--- config.mk ---
export PLATFORM = ihp-sg13g2
export DESIGN_NAME = snake_core
export DESIGN_NICKNAME = d
export VERILOG_FILES = /design/src/rtl/snake_core.sv
export SDC_FILE = /design/constraint.sdc
export NUM_CORES = 1
export LEC_CHECK = 0
export BUFFER_PORTS_ARGS = -buffer_cell sg13g2_buf_1
export CAP_MARGIN = 5
export CORE_AREA = 18 18 303 306
export CTS_BUF_LIST = sg13g2_buf_8
export DETAILED_ROUTE_END_ITERATION = 8
export DIE_AREA = 0 0 321 324
export GPL_TIMING_DRIVEN = 0
export SYNTH_ARGS = -nofsm -noshare
export SYNTH_HDL_FRONTEND = slang
export SYNTH_SLANG_ARGS = --single-unit
--- constraint.sdc ---
create_clock -name clk -period 4.9 [get_ports clk]
set_input_delay 0.245 -clock clk [delete_from_list [all_inputs] [get_ports clk]]
set_output_delay 0.245 -clock clk [all_outputs]
set_load 0.03 [all_outputs]
--- src/rtl/snake_core.sv ---
// Snake game engine: 40x30 grid of 16x16 cells, frame-locked stepping, LFSR food placement,
// and a registered per-pixel colour output for a 640x480 VGA timing generator.
module snake_core #(
    parameter int MOVE_DIV = 8,
    parameter int MAX_LEN  = 16
) (
    input  logic        clk,
    input  logic        rst_n,
    input  logic [9:0]  x,
    input  logic [9:0]  y,
    input  logic        display,
    input  logic        animate,
    input  logic        btn_up,
    input  logic        btn_down,
    input  logic        btn_left,
    input  logic        btn_right,
    input  logic        start,
    output logic [11:0] rgb,
    output logic [7:0]  score,
    output logic        game_over,
    output logic [1:0]  state_dbg
);

    typedef enum logic [1:0] {IDLE, RUN, PLACE_FOOD, OVER} state_t;
    typedef enum logic [1:0] {DIR_UP, DIR_DOWN, DIR_LEFT, DIR_RIGHT} dir_t;

    localparam int              LW        = $clog2(MAX_LEN + 1);
    localparam logic [LW-1:0]   LEN_MAX   = LW'(MAX_LEN);
    localparam logic [LW-1:0]   LEN_INIT  = LW'(3);
    localparam logic [7:0]      STEP_LAST = 8'(MOVE_DIV - 1);

    state_t        state;
    dir_t          dir;
    dir_t          pend;
    logic [5:0]    seg_x [MAX_LEN];
    logic [4:0]    seg_y [MAX_LEN];
    logic [LW-1:0] len;
    logic [5:0]    food_x;
    logic [4:0]    food_y;
    logic [7:0]    step_cnt;
    logic [15:0]   lfsr;
    logic          animate_q;
    logic          start_q;

    logic          frame_tick;
    logic          start_rise;
    logic          step;
    logic          lfsr_fb;
    dir_t          dir_eff;
    dir_t          req;
    logic          req_valid;
    logic          req_ok;
    logic [5:0]    nh_x;
    logic [4:0]    nh_y;
    logic          wall_hit;
    logic          self_hit;
    logic          eat;
    logic [5:0]    cand_x;
    logic [4:0]    cand_y;
    logic          cand_on_snake;
    logic          cand_ok;
    logic [5:0]    cx;
    logic [4:0]    cy;
    logic          on_head;
    logic          on_body;
    logic          on_food;
    logic [11:0]   pix_rgb;
    logic          unused_bits;

    assign state_dbg   = state;
    assign unused_bits = ^x[3:0];

    assign frame_tick = animate & ~animate_q & (y == 10'd480);
    assign start_rise = start & ~start_q;
    assign step       = (state == RUN) && frame_tick && (step_cnt == STEP_LAST);
    assign lfsr_fb    = lfsr[15] ^ lfsr[13] ^ lfsr[12] ^ lfsr[10];

    function automatic dir_t opposite(input dir_t d);
        case (d)
            DIR_UP:   return DIR_DOWN;
            DIR_DOWN: return DIR_UP;
            DIR_LEFT: return DIR_RIGHT;
            default:  return DIR_LEFT;
        endcase
    endfunction

    // On a step cycle the pending direction becomes current, so judge reversals against it.
    assign dir_eff = step ? pend : dir;

    always_comb begin
        req_valid = 1'b1;
        req       = DIR_RIGHT;
        if (btn_up)         req = DIR_UP;
        else if (btn_down)  req = DIR_DOWN;
        else if (btn_left)  req = DIR_LEFT;
        else if (btn_right) req = DIR_RIGHT;
        else                req_valid = 1'b0;
    end

    assign req_ok = req_valid && (req != opposite(dir_eff));

    always_comb begin
        nh_x     = seg_x[0];
        nh_y     = seg_y[0];
        wall_hit = 1'b0;
        case (pend)
            DIR_UP: begin
                if (seg_y[0] == 5'd0) wall_hit = 1'b1;
                else                  nh_y = seg_y[0] - 5'd1;
            end
            DIR_DOWN: begin
                if (seg_y[0] == 5'd29) wall_hit = 1'b1;
                else                   nh_y = seg_y[0] + 5'd1;
            end
            DIR_LEFT: begin
                if (seg_x[0] == 6'd0) wall_hit = 1'b1;
                else                  nh_x = seg_x[0] - 6'd1;
            end
            default: begin
                if (seg_x[0] == 6'd39) wall_hit = 1'b1;
                else                   nh_x = seg_x[0] + 6'd1;
            end
        endcase
    end

    // The tail segment moves away on this step, so it is excluded from the self-collision test.
    always_comb begin
        self_hit = 1'b0;
        for (int i = 0; i < MAX_LEN - 1; i++) begin
            if ((i + 1 < int'(len)) && (seg_x[i] == nh_x) && (seg_y[i] == nh_y))
                self_hit = 1'b1;
        end
    end

    assign eat = (nh_x == food_x) && (nh_y == food_y);

    assign cand_x = lfsr[5:0];
    assign cand_y = lfsr[12:8];

    always_comb begin
        cand_on_snake = 1'b0;
        for (int i = 0; i < MAX_LEN; i++) begin
            if ((i < int'(len)) && (seg_x[i] == cand_x) && (seg_y[i] == cand_y))
                cand_on_snake = 1'b1;
        end
    end

    assign cand_ok = (cand_x < 6'd40) && (cand_y < 5'd30) && !cand_on_snake;

    assign cx      = x[9:4];
    assign cy      = y[8:4];
    assign on_head = (seg_x[0] == cx) && (seg_y[0] == cy);
    assign on_food = (food_x == cx) && (food_y == cy);

    always_comb begin
        on_body = 1'b0;
        for (int i = 1; i < MAX_LEN; i++) begin
            if ((i < int'(len)) && (seg_x[i] == cx) && (seg_y[i] == cy))
                on_body = 1'b1;
        end
    end

    always_comb begin
        pix_rgb = 12'h000;
        if (!display)            pix_rgb = 12'h000;
        else if (on_head)        pix_rgb = 12'h0F0;
        else if (on_body)        pix_rgb = 12'h070;
        else if (on_food)        pix_rgb = 12'hF00;
        else if (state == OVER)  pix_rgb = 12'h300;
        else                     pix_rgb = 12'h000;
    end

    always_ff @(posedge clk or negedge rst_n) begin
        if (!rst_n) begin
            state     <= IDLE;
            dir       <= DIR_RIGHT;
            pend      <= DIR_RIGHT;
            len       <= LEN_INIT;
            food_x    <= 6'd30;
            food_y    <= 5'd15;
            step_cnt  <= 8'd0;
            score     <= 8'd0;
            game_over <= 1'b0;
            rgb       <= 12'h000;
            lfsr      <= 16'hACE1;
            animate_q <= 1'b0;
            start_q   <= 1'b0;
            for (int i = 0; i < MAX_LEN; i++) begin
                seg_x[i] <= (i < 3) ? 6'(20 - i) : 6'd0;
                seg_y[i] <= (i < 3) ? 5'd15 : 5'd0;
            end
        end else begin
            lfsr      <= {lfsr[14:0], lfsr_fb};
            animate_q <= animate;
            start_q   <= start;
            rgb       <= pix_rgb;
            if (req_ok)
                pend <= req;

            case (state)
                IDLE: begin
                    if (start_rise)
                        state <= RUN;
                end
                RUN: begin
                    if (frame_tick) begin
                        if (step) begin
                            step_cnt <= 8'd0;
                            dir      <= pend;
                            if (wall_hit || self_hit) begin
                                state     <= OVER;
                                game_over <= 1'b1;
                            end else begin
                                for (int i = MAX_LEN - 1; i > 0; i--) begin
                                    seg_x[i] <= seg_x[i-1];
                                    seg_y[i] <= seg_y[i-1];
                                end
                                seg_x[0] <= nh_x;
                                seg_y[0] <= nh_y;
                                if (eat) begin
                                    if (len != LEN_MAX)  len   <= len + LW'(1);
                                    if (score != 8'hFF)  score <= score + 8'd1;
                                    state <= PLACE_FOOD;
                                end
                            end
                        end else begin
                            step_cnt <= step_cnt + 8'd1;
                        end
                    end
                end
                PLACE_FOOD: begin
                    if (cand_ok) begin
                        food_x <= cand_x;
                        food_y <= cand_y;
                        state  <= RUN;
                    end
                end
                OVER: begin
                    // Restart rebuilds the initial layout; the LFSR keeps running for fresh food.
                    if (start_rise) begin
                        state     <= RUN;
                        dir       <= DIR_RIGHT;
                        pend      <= DIR_RIGHT;
                        len       <= LEN_INIT;
                        food_x    <= 6'd30;
                        food_y    <= 5'd15;
                        step_cnt  <= 8'd0;
                        score     <= 8'd0;
                        game_over <= 1'b0;
                        for (int i = 0; i < MAX_LEN; i++) begin
                            seg_x[i] <= (i < 3) ? 6'(20 - i) : 6'd0;
                            seg_y[i] <= (i < 3) ? 5'd15 : 5'd0;
                        end
                    end
                end
                default: state <= IDLE;
            endcase
        end
    end

endmodule

==> results of run 1 <==
## kinds of logic (layout without fill, tap and decap cells)
family / Yosys count / after routing
and+or+nand+nor: 680 / 680
xor gates and xnor gates: 513 / 513
muxes: 31 / 31
other: 1 / 4
DFF: 237 / 237
AOI/OAI and AO/OA: 307 / 307
buffers and inverters: 565 / 814
## area by class of cell
cell class | instances | share of cell area
inverters | 201 | 0.0296
multi-input cells | 1531 | 0.471
repair buffers | 207 | 0.0407
flip-flops and latches | 237 | 0.314
clock buffers | 42 | 0.0268
plain buffers | 364 | 0.118
tie cells | 4 | 0.000784
## stage by stage
stage	area [µm²]	hold slack [ps]	power, W	util	std cells
3_3_place_gp	34800	186	0.00336	0.431	2369
3_5_place_dp	36000	187	0.00335	0.446	2544
4_1_cts	37000	21.8	0.00450	0.459	2586
5_1_grt	37000	7.73	0.00464	0.459	2586
2_1_floorplan	34500	184	0.00311	-	2337
6_report	37000	46.4	0.00455	0.459	2586
## synthesized netlist by cell type (20+ instances only)
| cell | instances | area [µm²] |
|---|---|---|
| a21oi_1 | 45 | 408 |
| and2_1 | 20 | 181 |
| buf_1 | 235 | 1710 |
| buf_16 | 21 | 953 |
| buf_2 | 34 | 308 |
| buf_4 | 39 | 566 |
| buf_8 | 35 | 826 |
| dfrbpq_1 | 237 | 11600 |
| inv_1 | 200 | 1090 |
| mux2_1 | 31 | 562 |
| nand2_1 | 60 | 435 |
| nand3_1 | 226 | 2050 |
| nand4_1 | 57 | 621 |
| nor2_1 | 85 | 617 |
| nor3_1 | 48 | 435 |
| nor4_1 | 84 | 914 |
| o21ai_1 | 216 | 1960 |
| xnor2_1 | 299 | 4340 |
| xor2_1 | 214 | 3110 |
## final timing paths
kind | startpoint | end | slack, ps | cells after the start
min reg2reg | lfsr[6]$_DFF_PN1_ | lfsr[7]$_DFF_PN1_ | 200 | 0
min | animate | animate_q$_DFF_PN0_ | 50 | 1
min in group asynchronous | rst_n | seg_x[70]$_DFFE_PN0P_ | 610 | 3
max in group asynchronous | rst_n | seg_x[84]$_DFFE_PN1P_ | 3520 | 5
max reg2reg | seg_y[77]$_DFFE_PN1P_ | seg_x[95]$_DFFE_PN0P_ | 240 | 23
max | seg_y[77]$_DFFE_PN1P_ | seg_x[95]$_DFFE_PN0P_ | 240 | 23
## what timing repair did
action,4_1_cts,5_1_grt
resized for setup,1,1
pin swaps,0,0
hold buffers,0,0
endpoints found under the setup margin,2,10
## critical path, delay by kind of cell (launching register included)
family	cells	cell delay, ps
buffers and inverters	14	2430
and+or+nand+nor	4	1030
AOI/OAI and AO/OA	4	680
DFF	1	180
xor gates and xnor gates	1	180
## where the power goes
group	internal [W]	switching (W)	total (W)
clock	0.000633	0.000558	0.00119
sequential	0.00261	0.0000130	0.00263
combinational	0.000277	0.000452	0.000729
## state kept, by name, summed over array words and instances (netlist names)
signal / count
seg_y: 80
animate_q: 1
start_q: 1
food_x: 6
rgb: 4
game_over: 1
len: 5
dir: 2
step_cnt: 8
lfsr: 16
state_dbg: 2
score: 8
food_y: 5
seg_x: 96
pend: 2
## layer usage
layer	track usage	wire length, µm	vias up
Metal1	-	-	8256
Metal2	0.301	45700	8731
Metal3	0.224	49800	1468
Metal4	0.0390	16300	164
Metal5	0.00820	2610	-
==> results.sh, run 1 <==
export IMPL_hp_class="primary input to flop"
export IMPL_n_tap_cell=0
export IMPL_p_leak_nw=2930
export IMPL_num_antenna_cells=0
export IMPL_wl_per_cell_um=44.2
export IMPL_num_rows=75
export IMPL_clk_latency_ps=300
export IMPL_cts_sinks=237
export IMPL_gp_congestion=0.566
export IMPL_area_growth_pct=7.30
export IMPL_synth_avg_cell_area_um2=14.8
export IMPL_drc=0
export IMPL_path_cells="buf_4, buf_8, buf_1, inv_1, o21ai_1, nor2b_1, nand2_1, buf_4, buf_8, buf_1, xnor2_1, nor4_1, a22oi_1, and4_1, a21o_2, buf_8, buf_16, buf_2, buf_16, buf_1, buf_16, buf_1, o21ai_1"
export IMPL_hpwl_um=88700
export IMPL_setup_tns_final_ps=0
export IMPL_initial_core_util=0.428
export IMPL_synth_xor_area_frac=0.216
export IMPL_die_area_um2=104000
export IMPL_cts_tree="done"
export IMPL_setup_violations=0
export IMPL_numCtsBuffers=39
export IMPL_totalWireLength_um=114000
export IMPL_finClkSkew_ps=22.2
export IMPL_syn_area_um2=34500
export IMPL_syn_inst=2334
export IMPL_seq_area_frac_synth=0.337
export IMPL_vias=18600
export IMPL_drv_fanout=0
export IMPL_overflow=0
export IMPL_netlist_cell_type_count=39
export IMPL_ir_worst_vdd_uv=3990
export IMPL_regArea_um2=11600
export IMPL_final_hold_violation_count=0
export IMPL_relSlewSlack=0.716
export IMPL_grt_pass1_wl_um=158000
export IMPL_synth_comb_area_leader="XOR/XNOR gates"
export IMPL_layout_worst_path_cycle_share=0.950
export IMPL_multi_input_area_um2=17400
export IMPL_critPathMaxFanout=8
export IMPL_nNetsFinal=2614
export IMPL_rsz0062_at_grt="no"
export IMPL_cp_slowest_cell="nor4_1"
export IMPL_cp_end_kind="flop"
export IMPL_slowest_delay_ps=420
export IMPL_final_common_cell="buf_1"
export IMPL_cp_required_ps=5040
export IMPL_die_w_um=321
export IMPL_critPathMostFrequentCell="buf_1"
export IMPL_powerDensity_nw_per_um2=123
export IMPL_yosysWarnings=1
export IMPL_cts_setup_buffers=0
export IMPL_min_period_ps=4660
export IMPL_layout_common_cells="buf_1 (440), xnor2_1 (299), dfrbpq_1 (237)"
export IMPL_grt_pass1_vias=17600
export IMPL_drt_iter0_markers=1891
export IMPL_path_clk_slew_ps=40
export IMPL_postRouteAntennaNets=0
export IMPL_grt_max_degree=9
export IMPL_crit_path_start_kind="flop"
export IMPL_cts_max_level=3
export IMPL_nFillCells=4877
export IMPL_tightest_slew_ps=713
export IMPL_io_buffers=32
export IMPL_synthMuxAreaShare=0.0163
export IMPL_ys_seq_elements=237
export IMPL_yosys_area_share_simple=0.187
export IMPL_finalWorstSetupSlack_ps=243
export IMPL_drive_gt1_frac=0.0750
export IMPL_ctsRootBufferMaster="buf_8"
export IMPL_synth_compound_area_frac=0.0856
export IMPL_place_ws_ps=-6.03
export IMPL_first_pass_iters=5
export IMPL_coreArea_um2=80700
export IMPL_synth_ff_type="dfrbpq_1"
export IMPL_finalMaxSlewViolations=0
export IMPL_pin_count=52
export IMPL_cap_violations=0
export IMPL_die_h_um=324
export IMPL_status="finished, final reports clean"
export IMPL_max_freq_ghz=0.215
export IMPL_antenna_found_initial=0
export IMPL_crit_type="flop to flop"
export IMPL_cts_buffer_depth=3
export IMPL_worstPathArrival_ps=4800
export IMPL_routed_via_density=7.20
export IMPL_grt_usage=0.141
Power figures use the tool's default switching activity.
==> run 2: changes to the inputs <==
==> constraint.sdc (replaced) <==
create_clock -name clk -period 4.3 [get_ports clk]
set_input_delay 0.215 -clock clk [delete_from_list [all_inputs] [get_ports clk]]
set_output_delay 0.215 -clock clk [all_outputs]
set_load 0.03 [all_outputs]
==> run 2 against run 1 <==
Compared with the run above:
- sequential cell count unchanged
- die area stayed put
- first-iteration DRC count is 0.79% higher
- core utilization is 0.11 points higher
- critical endpoint unchanged
- largest power group unchanged
==> results.sh, run 2 (synthesis gave the netlist of run 1 again) <==
export IMPL_critPathMaxFanout=8
export IMPL_hp_class="primary input to flop"
export IMPL_tightest_slew_ps=689
export IMPL_cts_sinks=237
export IMPL_drt_iter0_markers=1906
export IMPL_first_pass_iters=5
export IMPL_p_leak_nw=2930
export IMPL_routed_via_density=7.19
export IMPL_cts_setup_buffers=0
export IMPL_io_buffers=32
export IMPL_path_clk_slew_ps=40
export IMPL_grt_usage=0.141
export IMPL_setup_violations=0
export IMPL_final_hold_violation_count=0
export IMPL_coreArea_um2=80700
export IMPL_die_area_um2=104000
export IMPL_final_cells=2588
export IMPL_worstPathArrival_ps=4310
export IMPL_clk_latency_ps=310
export IMPL_cap_violations=0
export IMPL_dp_cells=2544
export IMPL_drv_fanout=0
export IMPL_hpwl_um=88700
export IMPL_num_rows=75
export IMPL_num_antenna_cells=0
export IMPL_overflow=0
export IMPL_relSlewSlack=0.725
export IMPL_rsz0062_at_grt="no"
export IMPL_drive_gt1_frac=0.0800
export IMPL_status="finished, final reports clean"
export IMPL_crit_path_start_kind="flop"
export IMPL_numCtsBuffers=39
export IMPL_die_w_um=321
export IMPL_vias=18600
export IMPL_initial_core_util=0.428
export IMPL_largestRegisters="seg_x: 96 flops, seg_y: 80 flops, lfsr: 16 flops"
export IMPL_die_h_um=324
export IMPL_nNetsFinal=2616
export IMPL_cts_max_level=3
export IMPL_ir_worst_vdd_uv=4680
export IMPL_largest_register_ff_count=96
export IMPL_cts_buffer_depth=3
export IMPL_grt_max_degree=9
export IMPL_postRouteAntennaNets=0
export IMPL_min_period_ps=4170
export IMPL_antenna_found_initial=0
export IMPL_final_common_cell="buf_1"
export IMPL_gp_congestion=0.566
export IMPL_max_freq_ghz=0.240
export IMPL_finalMaxSlewViolations=0
export IMPL_utilization=0.460
export IMPL_grt_pass1_wl_um=158000
export IMPL_ctsRootBufferMaster="buf_8"
export IMPL_finClkSkew_ps=23.4
export IMPL_cp_end_kind="flop"
export IMPL_crit_type="flop to flop"
export IMPL_cts_tree="done"
export IMPL_layout_common_cells="buf_1 (431), xnor2_1 (299), dfrbpq_1 (237)"
export IMPL_n_tap_cell=0
export IMPL_layout_worst_path_cycle_share=0.971
export IMPL_totalWireLength_um=114000
export IMPL_regMostFlops="seg_x"
export IMPL_area_growth_pct=7.56
export IMPL_wl_per_cell_um=44.2
export IMPL_pin_count=52
export IMPL_powerDensity_nw_per_um2=140
export IMPL_drc=0
export IMPL_grt_pass1_vias=17600
export IMPL_cp_required_ps=4440
run 2: worst paths after layout:
check                                      start                    end  depth (start not counted)  slack (ps)
max in group asynchronous                  rst_n  seg_x[85]$_DFFE_PN1P_                          5        2940
max                        seg_y[77]$_DFFE_PN1P_  seg_x[95]$_DFFE_PN0P_                         23         130
min                                      display       rgb[7]$_DFF_PN0_                          3         100
min in group asynchronous                  rst_n  seg_y[49]$_DFFE_PN0P_                          3         570
max reg2reg                seg_y[77]$_DFFE_PN1P_  seg_x[95]$_DFFE_PN0P_                         23         130
min reg2reg                    lfsr[6]$_DFF_PN1_      lfsr[7]$_DFF_PN1_                          0         200
run 2: final cells by class:
cell class	instances	area, µm²
plain buffers	364	4360
clock buffers	42	991
inverters	201	1100
multi-input cells	1531	17500
fillers	4865	43600
repair buffers	209	1560
tie cells	4	29.0
flip-flops and latches	237	11600
run 2: through the flow:
step	worst slack, ps	hold slack (ps)	total power [W]	instance area (µm²)	setup TNS, ps
floorplan	2200	184	0.00354	34500	0
global placement	-2110	186	0.00383	34800	-460840
detailed placement	-606	187	0.00382	36000	-28630
CTS	4.04	77.3	0.00514	37100	0
global route	7.50	72.4	0.00529	37100	0
finish	126	103	0.00519	37100	0
run 2: power by group:
group | internal (W) | switching [W]
clock | 0.000722 | 0.000642
sequential | 0.00298 | 0.0000147
combinational | 0.000318 | 0.000518
total | 0.00402 | 0.00117
run 2: per-layer routing:
| metal | up-vias | GRT usage | routed length [µm] |
|---|---|---|---|
| Metal4 | 164 | 0.0383 | 16500 |
| Metal2 | 8661 | 0.302 | 45200 |
| Metal3 | 1527 | 0.224 | 49600 |
| Metal1 | 8266 | - | - |
| Metal5 | - | 0.00843 | 3040 |
run 2: critical path: stages, from the launching register on:
cell      delay [ps]
dfrbpq_1         170
buf_4             80
buf_8             80
buf_1            180
inv_1            170
a21oi_1          100
o21ai_1          350
nand2_1          110
buf_4            170
buf_8            120
buf_2            220
xnor2_1          140
nor4_1           240
a22oi_1          240
and4_1           190
a21o_2           170
buf_8            100
buf_16            70
buf_2            250
buf_16           150
buf_2            190
buf_16           130
buf_1            200
o21ai_1          180
run 2: timing repair:
item / 4_1_cts / 5_1_grt
endpoints found under the hold margin: 2 / 0
pin swaps: 0 / 1
resized for setup: 7 / 9
gates cloned: 0 / 0
hold buffers: 2 / 0
setup endpoints to repair: 124 / 57
==> run 3: changes to the inputs <==
--- a/config.mk
+++ b/config.mk
@@ -6,12 +6,13 @@
 export NUM_CORES = 1
 export LEC_CHECK = 0
 export BUFFER_PORTS_ARGS = -buffer_cell sg13g2_buf_1
-export CAP_MARGIN = 5
+export CAP_MARGIN = 20
 export CORE_AREA = 18 18 303 306
 export CTS_BUF_LIST = sg13g2_buf_8
 export DETAILED_ROUTE_END_ITERATION = 8
 export DIE_AREA = 0 0 321 324
 export GPL_TIMING_DRIVEN = 0
+export RECOVER_POWER = 100
 export SYNTH_ARGS = -nofsm -noshare
 export SYNTH_HDL_FRONTEND = slang
 export SYNTH_SLANG_ARGS = --single-unit
==> run 3 against run 2 <==
Compared with the run above:
- sequential cell count unchanged
- global-route usage unchanged
- register-to-register slack about the same
- clock power is essentially flat
- critical path type unchanged
- highest routed layer unchanged
- clock skew is 1.2 ps lower
- via count increased by 0.30%
==> results.sh, run 3 (synthesis gave the netlist of run 1 again) <==
export IMPL_status="finished, final reports clean"
export IMPL_largestRegisters="seg_x: 96 flops, seg_y: 80 flops, lfsr: 16 flops"
export IMPL_postRouteAntennaNets=0
export IMPL_totalWireLength_um=114000
export IMPL_layout_common_cells="buf_1 (466), xnor2_1 (299), dfrbpq_1 (237)"
export IMPL_cap_violations=0
export IMPL_clk_latency_ps=300
export IMPL_min_period_ps=4160
export IMPL_drive_gt1_frac=0.0653
export IMPL_drv_fanout=0
export IMPL_nNetsFinal=2616
export IMPL_cp_end_kind="flop"
export IMPL_initial_core_util=0.428
export IMPL_finalPower_w=0.00519
export IMPL_max_freq_ghz=0.240
export IMPL_wl_per_cell_um=44.2
export IMPL_numCtsBuffers=39
export IMPL_cts_tree="done"
export IMPL_worstPathArrival_ps=4300
export IMPL_dr_max_layer_used="Metal5"
export IMPL_finalWorstSetupSlack_ps=136
export IMPL_grt_pass1_vias=17600
export IMPL_place_ws_ps=-606
export IMPL_wl_metal4_um=16200
export IMPL_drt_iter0_markers=1925
export IMPL_finClkSkew_ps=22.2
export IMPL_cts_sinks=237
export IMPL_io_buffers=32
export IMPL_wirelength_metal2_um=45400
export IMPL_finalMaxSlewViolations=0
export IMPL_crit_type="flop to flop"
export IMPL_die_area_um2=104000
export IMPL_num_rows=75
export IMPL_hp_class="primary input to flop"
export IMPL_antenna_found_initial=0
export IMPL_die_h_um=324
export IMPL_area_growth_pct=5.59
export IMPL_crit_path_start_kind="flop"
export IMPL_path_clk_slew_ps=40
export IMPL_cts_buffer_depth=3
export IMPL_pin_count=52
export IMPL_hpwl_um=88700
export IMPL_num_antenna_cells=0
export IMPL_final_hold_violation_count=0
export IMPL_p_leak_nw=2940
export IMPL_ir_worst_vdd_uv=4630
export IMPL_final_cells=2588
export IMPL_routed_via_density=7.22
export IMPL_relSlewSlack=0.735
export IMPL_cp_required_ps=4440
export IMPL_hold_slack_ps=107
export IMPL_n_tap_cell=0
export IMPL_coreArea_um2=80700
export IMPL_overflow=0
export IMPL_nFillCells=4926
export IMPL_layout_worst_path_cycle_share=0.968
export IMPL_tightest_slew_ps=664
export IMPL_first_pass_iters=5
export IMPL_cts_setup_buffers=0
export IMPL_critPathMaxFanout=8
export IMPL_wl_metal3_um=50000
export IMPL_utilization=0.451
export IMPL_regMostFlops="seg_x"
export IMPL_drc=0
export IMPL_largest_register_ff_count=96
export IMPL_grt_pass1_wl_um=158000
export IMPL_ctsRootBufferMaster="buf_8"
export IMPL_vias=18700
export IMPL_dp_cells=2544
export IMPL_rsz0062_at_grt="no"
export IMPL_setup_violations=0
export IMPL_powerDensity_nw_per_um2=142
export IMPL_cts_max_level=3
export IMPL_grt_usage=0.141
export IMPL_die_w_um=321
export IMPL_grt_max_degree=9
export IMPL_final_common_cell="buf_1"
export IMPL_gp_congestion=0.566
[run 3: cell count changes in the layout (fill, tap and decap cells not counted)]
cell           change
a21oi_1            +1
a21oi_2            -1
and2_1             +1
and2_2             -1
buf_1             +35
buf_16            -14
buf_2              -9
buf_4              -9
buf_8              -4
dlygate4sd2_1      +1
[run 3: what timing repair did]
item                                    4_1_cts  5_1_grt
endpoints found under the setup margin      124       57
resized for setup                             7        9
hold buffers                                  2        0
hold endpoints to repair                      2        0
pin swaps                                     0        1
[run 3: worst paths after layout]
kind | start | to | slack (ps) | cells after the start
max | seg_y[77]$_DFFE_PN1P_ | seg_y[52]$_DFFE_PN0P_ | 140 | 23
max in group asynchronous | rst_n | seg_x[84]$_DFFE_PN1P_ | 2940 | 5
max reg2reg | seg_y[77]$_DFFE_PN1P_ | seg_y[52]$_DFFE_PN0P_ | 140 | 23
min reg2reg | lfsr[6]$_DFF_PN1_ | lfsr[7]$_DFF_PN1_ | 200 | 0
min in group asynchronous | rst_n | seg_x[70]$_DFFE_PN0P_ | 590 | 3
min | display | rgb[7]$_DFF_PN0_ | 110 | 3
[run 3: worst max-delay path, cell delays in order (launching register included)]
cell	delay, ps
dfrbpq_1	170
buf_4	80
buf_8	80
buf_1	180
inv_1	170
a21oi_1	100
o21ai_1	350
nand2_1	120
buf_4	170
buf_8	120
buf_2	230
xnor2_1	140
nor4_1	240
a22oi_1	250
and4_1	190
a21o_2	170
buf_8	100
buf_16	70
buf_2	230
buf_16	140
buf_4	140
buf_1	170
buf_1	230
o21ai_1	170
[run 3: metrics by stage]
step / setup TNS, ps / instance area, µm²
after floorplan: 0 / 34500
after global placement: -460840 / 34800
after CTS: 0 / 37100
after global routing: 0 / 36400
after detailed placement: -28630 / 36000
final: 0 / 36400
[run 3: final cells by class]
| type | count | area [µm²] | area share |
|---|---|---|---|
| multi-input cells | 1531 | 17500 | 0.479 |
| flip-flops and latches | 237 | 11600 | 0.319 |
| plain buffers | 364 | 3690 | 0.101 |
| repair buffers | 209 | 1560 | 0.0428 |
| inverters | 201 | 1100 | 0.0301 |
| clock buffers | 42 | 991 | 0.0272 |
| tie cells | 4 | 29.0 | 0.000797 |
[run 3: routing by layer]
layer	track usage	vias up
Metal4	0.0383	158
Metal5	0.00843	-
Metal1	-	8266
Metal3	0.224	1480
Metal2	0.302	8769
[run 3: report_power, final]
group	switching (W)	internal [W]	total [W]
logic	0.000518	0.000318	0.000836
clock network	0.000635	0.000721	0.00136
registers	0.0000149	0.00298	0.00299
